==> src/rtl/ca_code_gen.sv <==
// rtl/ca_code_gen.sv - GPS L1 C/A Gold-code generator, one chip per chip_en tick
module ca_code_gen #(
    parameter int PRN_RST = 1,
    parameter int CNT_W   = 10
) (
    input  logic             clk,
    input  logic             rst,
    input  logic             chip_en,
    input  logic             restart,
    input  logic [5:0]       prn,
    output logic             chip_out,
    output logic [CNT_W-1:0] chip_cnt,
    output logic             epoch,
    output logic [5:0]       prn_active,
    output logic             prn_err
);

    localparam logic [CNT_W-1:0] LAST_CHIP = CNT_W'(1022);

    // G2 phase-selector taps for each PRN, returned as a mask over stages 10..1
    function automatic logic [10:1] tap_mask(input logic [5:0] p);
        int a;
        int b;
        case (p)
            6'd1:  begin a = 2; b = 6;  end
            6'd2:  begin a = 3; b = 7;  end
            6'd3:  begin a = 4; b = 8;  end
            6'd4:  begin a = 5; b = 9;  end
            6'd5:  begin a = 1; b = 9;  end
            6'd6:  begin a = 2; b = 10; end
            6'd7:  begin a = 1; b = 8;  end
            6'd8:  begin a = 2; b = 9;  end
            6'd9:  begin a = 3; b = 10; end
            6'd10: begin a = 2; b = 3;  end
            6'd11: begin a = 3; b = 4;  end
            6'd12: begin a = 5; b = 6;  end
            6'd13: begin a = 6; b = 7;  end
            6'd14: begin a = 7; b = 8;  end
            6'd15: begin a = 8; b = 9;  end
            6'd16: begin a = 9; b = 10; end
            6'd17: begin a = 1; b = 4;  end
            6'd18: begin a = 2; b = 5;  end
            6'd19: begin a = 3; b = 6;  end
            6'd20: begin a = 4; b = 7;  end
            6'd21: begin a = 5; b = 8;  end
            6'd22: begin a = 6; b = 9;  end
            6'd23: begin a = 1; b = 3;  end
            6'd24: begin a = 4; b = 6;  end
            6'd25: begin a = 5; b = 7;  end
            6'd26: begin a = 6; b = 8;  end
            6'd27: begin a = 7; b = 9;  end
            6'd28: begin a = 8; b = 10; end
            6'd29: begin a = 1; b = 6;  end
            6'd30: begin a = 2; b = 7;  end
            6'd31: begin a = 3; b = 8;  end
            6'd32: begin a = 4; b = 9;  end
            default: begin a = 2; b = 6; end
        endcase
        tap_mask = (10'd1 << (a - 1)) | (10'd1 << (b - 1));
    endfunction

    logic [10:1]      g1, g2;
    logic [10:1]      g1_n, g2_n;
    logic [CNT_W-1:0] cnt_n;
    logic [5:0]       prn_n;
    logic             epoch_n, err_n, chip_n;
    logic             prn_legal;
    logic             g1_fb, g2_fb;

    assign prn_legal = (prn >= 6'd1) && (prn <= 6'd32);
    assign g1_fb     = g1[3] ^ g1[10];
    assign g2_fb     = g2[2] ^ g2[3] ^ g2[6] ^ g2[8] ^ g2[9] ^ g2[10];

    always_comb begin
        g1_n    = g1;
        g2_n    = g2;
        cnt_n   = chip_cnt;
        prn_n   = prn_active;
        epoch_n = 1'b0;
        err_n   = 1'b0;
        if (restart) begin
            // restart always consumes the cycle, so a coincident chip_en is dropped
            if (prn_legal) begin
                prn_n = prn;
                g1_n  = '1;
                g2_n  = '1;
                cnt_n = '0;
            end else begin
                err_n = 1'b1;
            end
        end else if (chip_en) begin
            if (chip_cnt == LAST_CHIP) begin
                g1_n    = '1;
                g2_n    = '1;
                cnt_n   = '0;
                epoch_n = 1'b1;
            end else begin
                g1_n  = {g1[9:1], g1_fb};
                g2_n  = {g2[9:1], g2_fb};
                cnt_n = chip_cnt + 1'b1;
            end
        end
        chip_n = g1_n[10] ^ (^(g2_n & tap_mask(prn_n)));
    end

    always_ff @(posedge clk or negedge rst) begin
        if (!rst) begin
            g1         <= '1;
            g2         <= '1;
            chip_cnt   <= '0;
            prn_active <= 6'(PRN_RST);
            epoch      <= 1'b0;
            prn_err    <= 1'b0;
            // all-ones registers: both selected G2 taps cancel, leaving G1[10]
            chip_out   <= 1'b1;
        end else begin
            g1         <= g1_n;
            g2         <= g2_n;
            chip_cnt   <= cnt_n;
            prn_active <= prn_n;
            epoch      <= epoch_n;
            prn_err    <= err_n;
            chip_out   <= chip_n;
        end
    end

endmodule

==> config.mk <==
export PLATFORM = ihp-sg13g2
export DESIGN_NAME = ca_code_gen
export DESIGN_NICKNAME = d
export VERILOG_FILES = /design/src/rtl/ca_code_gen.sv
export SDC_FILE = /design/constraint.sdc
export NUM_CORES = 1
export LEC_CHECK = 0
export ABC_AREA = 1
export BUFFER_PORTS_ARGS = -buffer_cell sg13g2_buf_1
export CAP_MARGIN = 10
export CORE_MARGIN = 20
export CORE_UTILIZATION = 64
export DETAILED_ROUTE_END_ITERATION = 12
export HOLD_SLACK_MARGIN = 0.1
export PLACE_DENSITY = 0.95
export SYNTH_ARGS = -nofsm -noshare
export SYNTH_HDL_FRONTEND = slang
export SYNTH_SLANG_ARGS = --single-unit
==> constraint.sdc <==
create_clock -name clk -period 5.6 [get_ports clk]
set_clock_uncertainty 0.05 [all_clocks]
set_input_delay 1.12 -clock clk [delete_from_list [all_inputs] [get_ports clk]]
set_output_delay 1.12 -clock clk [all_outputs]
set_load 0.01 [all_outputs]
[Word level (Yosys, flattened, before mapping)]
Memory sizes are Yosys's and may differ from the RTL's.
Index checks and enable logic that the tools add are counted.
Word-level totals
  bits in registers: 39
  output and inout port bits: 19
  memories kept: 1
  logic and storage cells: 50
  input port bits: 10
  memory bits (read-only): 512
Memories
  (name not given): depth 64, width 8, rd ports 1, clocked after Yosys merged registers in 0, wr ports 0, line 24  | case (p)
Cells by class
  magnitude comparators: 2
  add/sub/neg operators: 3
  reduce and logical (&&, ||, !) cells: 4
  multiplexer cells: 19
  equal/unequal tests: 2
  shift operators: 2
  bitwise operators: 9
Operator list (count)
  10-bit 2-to-1 mux: 12
  1-bit by 32-bit << shifter with 10-bit output (first input constant): 2
  32-bit by 2-bit subtractor with 32-bit output (second input constant): 2
  6-bit 2-to-1 mux: 2
  10-bit by 1-bit adder with 10-bit output (second input constant): 1
  10-bit bitwise AND: 1
  10-bit equality test (second input constant): 1
  10-bit OR: 1
  10-bit XOR reduction: 1
  1-bit XOR: 7
  6-bit by 1-bit greater-or-equal comparator with 1-bit output (second input constant): 1
  6-bit less-or-equal comparator (second input constant): 1
  1-bit 2-to-1 mux: 5
  2-bit by 1-bit != test with 1-bit output (second input constant): 1
  2-bit AND reduction: 1
  2-bit nonzero test: 1
  1-bit logical AND: 1

[Depth between registers and ports, before layout]
Gate-level depths: netlist (run 1).
  depth in word-level cells: 11
  gate-level depth with buffers: 27
  mapped depth without buffers: 27

[Worst setup path after synthesis (run 1)]
No wires, ideal clock.
  kind: in2reg
  start point: in prn[4]
  end point: reg chip_out
  stages: 21
  setup time: 0.120 ns
  required time: 5.430 ns
  path slack: 2.605 ns
  arrival: 2.825 ns
  buffers on the path: 0
  path through: nor3_2 nand3_1 nand2_2 nand2_2 a21oi_2 nand2_2 nor2_2 nand2_2 o21ai_1 nand2_2 nand2_1 nor2_1 nor2_2 nand3_1 nand2_2 xnor2_1 nand2_1 nand2_2 inv_1 nand2_1 nand2_1
Between the ends
  longest elaborated chain between the ends: 11
  elaborated cells on any way between the ends: 18
  those cells by class: add/sub: 2; order compare: 2; shift: 2; mux: 6; bitwise: 3; reduce/logical: 2; memory: 1
RTL lines
  start, declared: line 10  | input logic [5:0] prn,
  6-bit by 1-bit greater-or-equal comparator with 1-bit output or 6-bit less-or-equal comparator (tied branches): line 70  | assign prn_legal = (prn >= 6'd1) && (prn <= 6'd32);
  1-bit logical AND: line 70
  6-bit 2-to-1 mux: line 83  | if (prn_legal) begin
  6-bit 2-to-1 mux: line 81  | if (restart) begin
  memory 64 x 8 bit
  32-bit by 2-bit subtractor with 32-bit output: line 59  | tap_mask = (10'd1 << (a - 1)) | (10'd1 << (b - 1));
  1-bit by 32-bit << shifter with 10-bit output: line 59
  10-bit OR: line 59
  10-bit bitwise AND: line 103  | chip_n = g1_n[10] ^ (^(g2_n & tap_mask(prn_n)));
  10-bit XOR reduction: line 103
  1-bit XOR *: line 103
  end signal, assigned: line 123  | chip_out <= chip_n;
  end, declared: line 11  | output logic chip_out,
Every way passes the cells marked *; elsewhere a longest branch is shown, timed or not. The select of a mux whose other input is x is not followed.
A chain may end at the register's enable or synchronous reset.

[Final worst setup path (run 1)]
Same ends and word-level chain as after synthesis.

==> results of run 1 <==
## metal layers
metal | up-vias | global-route usage (%)
Metal1 | 1299 | -
Metal2 | 1023 | 19.7
Metal3 | 65 | 9.74
Metal4 | 4 | 0
Metal5 | - | 0
## path summary, 6_finish.rpt
path                                to  slack (ns)  depth (start not counted)           from
max in group asynchronous        g1[4]        3.65                          4            rst
max reg2reg                   chip_out        3.60                         16  prn_active[4]
min reg2reg                      g1[5]        0.24                          2          g1[4]
min in group asynchronous  chip_cnt[1]        1.12                          1            rst
min                              g1[5]        0.24                          2          g1[4]
max                           chip_out        2.25                         22         prn[4]
## synthesized netlist by cell type (all sizes together)
master,count,area [sq um]
nor4,1,10.9
xnor2,5,72.6
nor2,39,290
nor3,11,107
and2,1,9.07
a21oi,16,156
nand3b,2,25.4
nor2b,8,72.6
a22oi,10,108
buf,5,50.8
nand3,30,272
nand2,131,991
nand4,2,21.8
dfrbpq,39,1910
inv,45,249
xor2,2,29.0
nand2b,7,74.4
o21ai,15,136
## critical path, cell delays in order
cell and delay [ns]:
buf_1 0.08, nor3_2 0.10, nand3_1 0.14, nand2_2 0.09, nand2_2 0.05, buf_1 0.14, a21oi_1 0.21, inv_1 0.18
buf_1 0.14, o21ai_1 0.31, nand2_2 0.15, inv_1 0.06, nand3_1 0.11, nand2_1 0.07, nand2_1 0.06, nand2_1 0.06
nand2_1 0.06, nand2b_2 0.04, nand3_1 0.09, nand2_1 0.06, nand2_1 0.05, nand2_1 0.04
## through the flow
stage	hold slack [ns]	setup WS, ns	cells
floorplan	0.218	2.61	369
global placement	0.226	2.17	408
detailed placement	0.228	2.07	408
CTS	0.240	2.29	418
global route	0.257	2.02	418
finish	0.238	2.25	418
## flip-flops by register name, summed over array words and instances, names as in the netlist
register	flops
chip_cnt	10
g1	10
g2	10
prn_active	6
chip_out	1
epoch	1
prn_err	1
## logic make-up after synthesis
group           count (synthesis)  share of synthesized area [%]
compound gates                 41                           8.73
xor+xnor                        7                           2.22
buf+inv                        50                           6.53
flops                          39                           41.7
simple gates                  232                           40.9
## cell type report
| class | count | area, sq um |
|---|---|---|
| Inverter | 45 | 249 |
| Clock buffer | 9 | 131 |
| Fill cell | 312 | 1710 |
| Clock inverter | 1 | 5.44 |
| Multi-Input combinational cell | 280 | 2380 |
| Timing Repair Buffer | 44 | 319 |
| Sequential cell | 39 | 1910 |
## power breakdown
| part | switching [uW] | internal (uW) |
|---|---|---|
| Sequential | 9.70 | 413 |
| Clock | 56.6 | 59.3 |
| Combinational | 139 | 84.0 |
==> results.py, run 1 <==
metrics = {
    "die": {
        "taps": 0,
        "dieHeight_um": 125,
        "core_sq_um": 6710,
        "io_pins": 29,
        "rows": 21,
        "die-area_sq_um": 15500,
        "initial_core_util_pct": 68.4,
        "dieWidth_um": 125,
    },
    "synthesis": {
        "netlist_instances": 369,
        "yosysSeqAreaShare_pct": 41.7,
        "ys_types": 25,
        "ys_seq_elements": 39,
        "syn_area_per_cell_sq_um": 12.4,
        "syn_nets": 379,
        "synth_warnings": 1,
        "synthesis.area_sq_um": 4590,
    },
    "setup_path": {
        "crit_arrival_ns": 3.40,
        "worstPathRequired_ns": 5.65,
        "critPathLaunchType": "input port",
        "path_max_fanout": 8,
        "path_class": "input port to flop",
        "end_kind": "flop",
    },
    "global_route": {
        "grt_max_degree": 9,
        "antenna_found_initial": 0,
        "grt.overflow.total": 0,
        "grt_pass1_wl_um": 13000,
        "track_usage_pct": 7.05,
        "grt_pass1_vias": 2260,
    },
    "finish": {
        "drive_gt1_share_pct": 6.94,
        "antenna_cells": 0,
        "fin_nets": 429,
        "final_core_util_pct": 74.4,
        "design_area_sq_um": 4990,
        "layout_commonest_cell": "nand2_1",
        "layout_common_cells": "nand2_1 (120), inv_1 (44), buf_1 (44), dfrbpq_1 (39), nor2_1 (37)",
        "area_delta_synth_final_pct": 8.82,
    },
    "clocking": {
        "cts_sinks": 39,
        "ctsResizeCount": 0,
        "cts_root_buffer": "buf_4",
        "path_clk_slew_ns": 0.04,
        "clock_latency_ns": 0.21,
        "postCtsSetupRepairBufs": 0,
        "cts_hold_buf": 0,
        "cts_tree": "done",
        "clockBufferDepth": 2,
        "numCtsBuffers": 9,
        "htree_levels": 3,
    },
    "placed_design": {
        "gp_congestion": 0.477,
        "io_buffers": 28,
        "dp_hpwl_um": 6190,
        "postPlaceCellArea_sq_um": 4860,
    },
    "timing": {
        "maxSlewViolCount": 0,
        "setup_tns_ns": 0,
        "period_needed_ns": 3.35,
        "slew_headroom_pct": 86.3,
        "period_share_pct": 59.9,
        "tightest_slew_ns": 0.343,
        "fanout_violations": 0,
        "finalHoldViolCount": 0,
        "finalSetupViolCount": 0,
        "fmax_mhz": 298,
        "grt_setup_unrepaired": "no",
    },
    "power": {
        "p_per_area_nw_per_um2": 152,
        "vdd_ir_drop_max_uv": 1970,
        "total_power_uw": 761,
        "power.leakage_uw": 0.132,
    },
    "drt": {
        "ant_nets": 0,
        "wl_metal3_um": 3110,
        "wl_per_cell_um": 18.0,
        "vias_per_cell": 5.72,
        "wl_metal4_um": 307,
        "vias": 2391,
        "top_layer": "Metal5",
        "wl_um": 7540,
        "drc": 0,
        "drt_pass1_iterations": 4,
        "wl_metal2_um": 4080,
        "drtIter0Drc": 119,
    },
    "run": {
        "drv_cap": 0,
    },
    "outcome": {
        "outcome": "complete, no violations",
    },
    "hold_path": {
        "hold_path_class": "flop to flop",
    },
}
Power figures use the tool's default switching activity.
==> inputs of run 2 (changes only) <==
--- a/config.mk
+++ b/config.mk
@@ -9,10 +9,10 @@
 export BUFFER_PORTS_ARGS = -buffer_cell sg13g2_buf_1
 export CAP_MARGIN = 10
 export CORE_MARGIN = 20
-export CORE_UTILIZATION = 64
+export CORE_UTILIZATION = 59
 export DETAILED_ROUTE_END_ITERATION = 12
 export HOLD_SLACK_MARGIN = 0.1
-export PLACE_DENSITY = 0.95
+export PLACE_DENSITY = 0.92
 export SYNTH_ARGS = -nofsm -noshare
 export SYNTH_HDL_FRONTEND = slang
 export SYNTH_SLANG_ARGS = --single-unit
==> constraint.sdc (replaced) <==
create_clock -name clk -period 3.5 [get_ports clk]
set_clock_uncertainty 0.05 [all_clocks]
set_input_delay 0.7 -clock clk [delete_from_list [all_inputs] [get_ports clk]]
set_output_delay 0.7 -clock clk [all_outputs]
set_load 0.01 [all_outputs]
==> run 2 against run 1 <==
Compared with the run above:
- highest routed layer is now Metal4
- sequential power grew 60%
- clock-buffer cell count unchanged
- first-iteration DRC count rose by 57%
- final area stayed put
- global-route usage grew 0.18 points
- sequential cell count is the same
- largest cell class unchanged
- utilization decreased by 6.1 points
==> results.py, run 2 (synthesis gave the netlist of run 1 again) <==
metrics = {
    "drt": {
        "wl_per_cell_um": 19.1,
        "drt_pass1_iterations": 4,
        "drtIter0Drc": 187,
        "wl_metal3_um": 3350,
        "wl_um": 7990,
        "drc": 0,
        "vias": 2416,
        "wl_metal2_um": 4350,
        "vias_per_cell": 5.78,
        "wl_metal4_um": 287,
        "ant_nets": 0,
    },
    "setup_path": {
        "worstSetupStartpoint": "prn[4]",
        "crit_arrival_ns": 2.98,
        "r2r_cells": 18,
        "end_kind": "flop",
        "rrSetupSlack_ns": 1.51,
        "worstPathCellList": "buf_1 > nor3_2 > nand3_1 > nand2_2 > nand2_2 > buf_1 > a21oi_1 > inv_1 > buf_1 > o21ai_1 > nand2_2 > inv_1 > nand3_1 > nand2_1 > nand2_1 > nand2_1 > nand3_1 > nand2_1 > nand2_2 > nand2_1 > nand2_1 > nand2_1",
        "critPathLaunchType": "input port",
        "worstPathRequired_ns": 3.56,
        "r2r-start": "prn_active[0]",
        "path_max_fanout": 8,
        "cp_slowest_cell": "o21ai_1",
        "r2r_end": "chip_out",
        "path_class": "input port to flop",
        "max_stage_delay_ns": 0.31,
        "cp_common_cell": "nand2_1",
    },
    "power": {
        "seqPwrFrac_pct": 55.4,
        "power.switching_uw": 330,
        "combPwrFrac_pct": 29.4,
        "switching_share_pct": 27.1,
        "vdd_ir_drop_max_uv": 2100,
        "p_int_uw": 889,
        "clkPwrFrac_pct": 15.2,
        "p_per_area_nw_per_um2": 244,
        "power.leakage_uw": 0.164,
    },
    "global_route": {
        "grt_max_degree": 9,
        "antenna_found_initial": 0,
        "grt_pass1_vias": 2419,
        "track_usage_pct": 7.23,
        "grt_pass1_wl_um": 13800,
        "grt.overflow.total": 0,
    },
    "clocking": {
        "path_clk_slew_ns": 0.04,
        "cts_hold_buf": 0,
        "cts_root_buffer": "buf_4",
        "clock_latency_ns": 0.22,
        "htree_levels": 3,
        "ctsResizeCount": 0,
        "clockBufferDepth": 2,
        "cts_tree": "done",
        "numCtsBuffers": 9,
        "postCtsSetupRepairBufs": 0,
        "cts_sinks": 39,
    },
    "finish": {
        "layout_common_cells": "nand2_1 (120), inv_1 (44), buf_1 (44), dfrbpq_1 (39), nor2_1 (37)",
        "design_area_sq_um": 4990,
        "layout_commonest_cell": "nand2_1",
        "stdcell_count": 418,
        "seq_area_sq_um": 1910,
        "n_fill_cell": 380,
        "final_core_util_pct": 68.3,
        "drive_gt1_share_pct": 6.94,
        "area_delta_synth_final_pct": 8.82,
        "fin_nets": 429,
        "top_regs": "chip_cnt x10, g1 x10, g2 x10",
        "antenna_cells": 0,
        "multi_input_area_sq_um": 2380,
    },
    "placed_design": {
        "dp_hpwl_um": 6470,
        "gp_congestion": 0.453,
        "place_ws_ns": 0.387,
        "postPlaceCellArea_sq_um": 4860,
        "dp_cells": 408,
        "io_buffers": 28,
    },
    "timing": {
        "tightest_slew_ns": 0.353,
        "grt_setup_unrepaired": "no",
        "finalHoldViolCount": 0,
        "fanout_violations": 0,
        "setup_ws_ns": 0.574,
        "setup_tns_ns": 0,
        "slew_headroom_pct": 85.9,
        "period_share_pct": 83.6,
        "maxSlewViolCount": 0,
        "finalSetupViolCount": 0,
        "period_needed_ns": 2.93,
        "fmax_mhz": 342,
    },
    "die": {
        "die-area_sq_um": 16400,
        "initial_core_util_pct": 62.8,
        "taps": 0,
        "dieWidth_um": 128,
        "dieHeight_um": 128,
        "io_pins": 29,
        "core_sq_um": 7300,
        "rows": 22,
    },
    "run": {
        "drv_cap": 0,
    },
    "hold_path": {
        "worstHoldPathCells": 2,
        "hold_path_class": "flop to flop",
        "min_from": "g1[6]",
        "hold_end": "g1[7]",
    },
    "outcome": {
        "outcome": "complete, no violations",
    },
}
-- run 2: cell counts in the layout (fill, tap and decap cells not counted) --
Identical to the previous run, type by type.
-- run 2: through the flow --
| stage | total power, uW | hold WS [ns] |
|---|---|---|
| global route | 1290 | 0.258 |
| finish | 1220 | 0.247 |
| CTS | 1220 | 0.247 |
| global placement | 1030 | 0.225 |
| floorplan | 956 | 0.218 |
| detailed placement | 1040 | 0.235 |
-- run 2: cell type report --
type | count | share of cell area (%)
multi-input combinational | 280 | 47.6
sequential | 39 | 38.3
timing repair buffer | 44 | 6.40
inverter | 45 | 4.98
clock buffer | 9 | 2.62
clock inverter | 1 | 0.109
-- run 2: routing by layer --
layer	vias to the layer above	track usage, %	part of all wire [%]
Metal5	-	0	0
Metal4	0	0.146	3.6
Metal1	1304	-	-
Metal3	50	10.4	42
Metal2	1062	19.6	54
-- run 2: worst max-delay path by stage --
stage / depth (start not counted) / slack, ns / endpoint
6_report: 22 / 0.57 / chip_out
5_1_grt: 22 / 0.27 / chip_out
4_1_cts: 22 / 0.60 / chip_out
3_5_place_dp: 22 / 0.39 / chip_out
3_3_place_gp: 21 / 0.48 / chip_out
2_1_floorplan: 21 / 0.93 / chip_out
-- run 2: worst max-delay path: cells and delay by family --
family,cells,cell delay [ns]
simple gates,15,1.16
compound gates,2,0.52
buf+inv,5,0.61
-- run 2: power by group through the flow --
| stage | Combinational (uW) | Sequential [uW] | Clock, uW |
|---|---|---|---|
| finish | 359 | 676 | 185 |
| global route | 408 | 679 | 204 |
| CTS | 357 | 676 | 190 |
| detailed placement | 355 | 683 | 0 |
| global placement | 346 | 682 | 0 |
| floorplan | 271 | 684 | 0 |
==> inputs of run 3 (changes only) <==
--- a/config.mk
+++ b/config.mk
@@ -9,10 +9,10 @@
 export BUFFER_PORTS_ARGS = -buffer_cell sg13g2_buf_1
 export CAP_MARGIN = 10
 export CORE_MARGIN = 20
-export CORE_UTILIZATION = 59
+export CORE_UTILIZATION = 54
 export DETAILED_ROUTE_END_ITERATION = 12
 export HOLD_SLACK_MARGIN = 0.1
-export PLACE_DENSITY = 0.92
+export PLACE_DENSITY = 0.89
 export SYNTH_ARGS = -nofsm -noshare
 export SYNTH_HDL_FRONTEND = slang
 export SYNTH_SLANG_ARGS = --single-unit
==> constraint.sdc (replaced) <==
create_clock -name clk -period 2.4 [get_ports clk]
set_clock_uncertainty 0.05 [all_clocks]
set_input_delay 0.48 -clock clk [delete_from_list [all_inputs] [get_ports clk]]
set_output_delay 0.48 -clock clk [all_outputs]
set_load 0.01 [all_outputs]
==> run 3 against run 2 <==
Compared with the run above:
- the run now ends with setup timing unresolved
- sequential share of layout area shrank 4.0 points
- utilization up 1.7 points
- non-clock buffer count grew 53
- largest power group unchanged
- critical endpoint unchanged
==> results.py, run 3 (synthesis gave the netlist of run 1 again) <==
metrics = {
    "outcome": {
        "outcome": "complete, but fails checks",
        "violations": "setup timing",
    },
    "setup_path": {
        "path_max_fanout": 5,
        "cp_num_buf_inv": 5,
        "cp_common_cell": "nand2_2",
        "end_kind": "flop",
        "max_stage_delay_ns": 0.16,
        "worstPathRequired_ns": 2.46,
        "cp_slowest_cell": "nand3_1",
        "path_class": "input port to flop",
        "critPathTopFamily": "simple AND/OR/NAND/NOR gates",
        "crit_arrival_ns": 2.53,
        "critPathLaunchType": "input port",
    },
    "clocking": {
        "path_clk_slew_ns": 0.04,
        "cts_hold_buf": 0,
        "cts_sinks": 39,
        "htree_levels": 3,
        "clock_latency_ns": 0.22,
        "cts_root_buffer": "buf_4",
        "cts_tree": "done",
        "numCtsBuffers": 9,
        "clockBufferDepth": 2,
    },
    "finish": {
        "top_regs": "chip_cnt x10, g1 x10, g2 x10",
        "n_fill_cell": 393,
        "layout_common_cells": "nand2_1 (105), buf_1 (87), inv_1 (43), dfrbpq_1 (39), nor2_1 (34)",
        "layout_commonest_cell": "nand2_1",
        "antenna_cells": 0,
        "fin_nets": 482,
        "area_delta_synth_final_pct": 21.7,
        "drive_gt1_share_pct": 13.8,
    },
    "run": {
        "drv_cap": 0,
    },
    "die": {
        "io_pins": 29,
        "die-area_sq_um": 17500,
        "rows": 23,
        "taps": 0,
        "dieWidth_um": 132,
        "initial_core_util_pct": 57.5,
        "core_sq_um": 7970,
        "dieHeight_um": 132,
    },
    "power": {
        "total_power_uw": 1900,
        "power.leakage_uw": 0.181,
        "p_per_area_nw_per_um2": 341,
        "vdd_ir_drop_max_uv": 2140,
    },
    "timing": {
        "finalSetupViolCount": 1,
        "fanout_violations": 0,
        "setup_ws_ns": -0.0699,
        "grt_setup_unrepaired": "yes",
        "maxSlewViolCount": 0,
        "period_share_pct": 103,
        "tightest_slew_ns": 0.229,
        "slew_headroom_pct": 90.9,
        "fmax_mhz": 405,
        "finalHoldViolCount": 0,
        "period_needed_ns": 2.47,
    },
    "global_route": {
        "grt_pass1_vias": 2437,
        "grt.overflow.total": 0,
        "grt_pass1_wl_um": 14400,
        "antenna_found_initial": 0,
        "grt_max_degree": 9,
        "track_usage_pct": 7.03,
    },
    "placed_design": {
        "io_buffers": 28,
        "place_ws_ns": -0.228,
        "gp_congestion": 0.494,
        "dp_hpwl_um": 7070,
    },
    "drt": {
        "drt_pass1_iterations": 4,
        "vias_per_cell": 5.66,
        "vias": 2665,
        "wl_per_cell_um": 19.1,
        "drtIter0Drc": 208,
        "drc": 0,
        "ant_nets": 0,
        "wl_um": 9010,
    },
    "hold_path": {
        "hold_path_class": "flop to flop",
    },
}
==> run 3: cell types whose count changed in the layout (fill, tap and decap cells not counted), sizes merged <==
cell / previous run / this run
buf: 53 / 106
==> run 3: cell type report <==
type / instances / area (sq um) / area share [%]
Sequential cell: 39 / 1910 / 34.2
Multi-Input combinational cell: 280 / 2480 / 44.4
Timing Repair Buffer: 97 / 807 / 14.5
Inverter: 45 / 250 / 4.49
Clock inverter: 1 / 5.44 / 0.0975
Clock buffer: 9 / 131 / 2.34
==> run 3: what timing repair did <==
item / 4_1_cts / 5_1_grt
resized for setup: 1 / 34
pin swaps: 0 / 22
setup buffers: 0 / 5
gates cloned: 0 / 0
setup endpoints to repair: 1 / 1
==> run 3: through the flow <==
| stage | cell area [sq um] | TNS [ns] | util (%) | hold WS, ns | instances |
|---|---|---|---|---|---|
| 2_1_floorplan | 4590 | 0 | - | 0.218 | 369 |
| 3_3_place_gp | 5230 | -0.0789 | 65.6 | 0.226 | 456 |
| 3_5_place_dp | 5230 | -0.228 | 65.6 | 0.234 | 456 |
| 4_1_cts | 5370 | 0 | 67.4 | 0.247 | 466 |
| 5_1_grt | 5580 | -0.251 | 70.0 | 0.257 | 471 |
| 6_report | 5580 | -0.0699 | 70.0 | 0.244 | 471 |
==> run 3: path summary, 6_finish.rpt <==
path	start	end	slack, ns	depth (start not counted)
setup / recovery	prn[3]	chip_out	-0.07	26
min in group asynchronous	rst	g1[1]	0.50	1
hold reg to reg	g1[2]	g1[2]	0.24	2
setup reg to reg	chip_cnt[5]	chip_out	0.55	16
hold / removal	g1[2]	g1[2]	0.24	2
max in group asynchronous	rst	prn_active[0]	1.26	3
==> run 3: power by group <==
group	total (uW)	internal (uW)	switching, uW
sequential	986	962	24.0
clock	279	139	140
combinational	637	262	375
==> run 3: routing by layer <==
| metal | share of wire [%] | routed length, um | global-route usage [%] | up-vias |
|---|---|---|---|---|
| Metal2 | 56 | 5010 | 20.1 | 1159 |
| Metal3 | 39 | 3480 | 9.45 | 93 |
| Metal4 | 5.8 | 526 | 0 | 0 |
| Metal5 | 0 | 0 | 0 | - |
| Metal1 | - | - | - | 1413 |
==> run 3: worst register-to-register path: cells and delay by family, from the launching register on <==
kind / cells / stage delay, ns
AND/OR/NAND/NOR: 11 / 0.86
buffers and inverters: 3 / 0.39
flip-flops: 1 / 0.22
AO/OA/AOI/OAI: 2 / 0.20
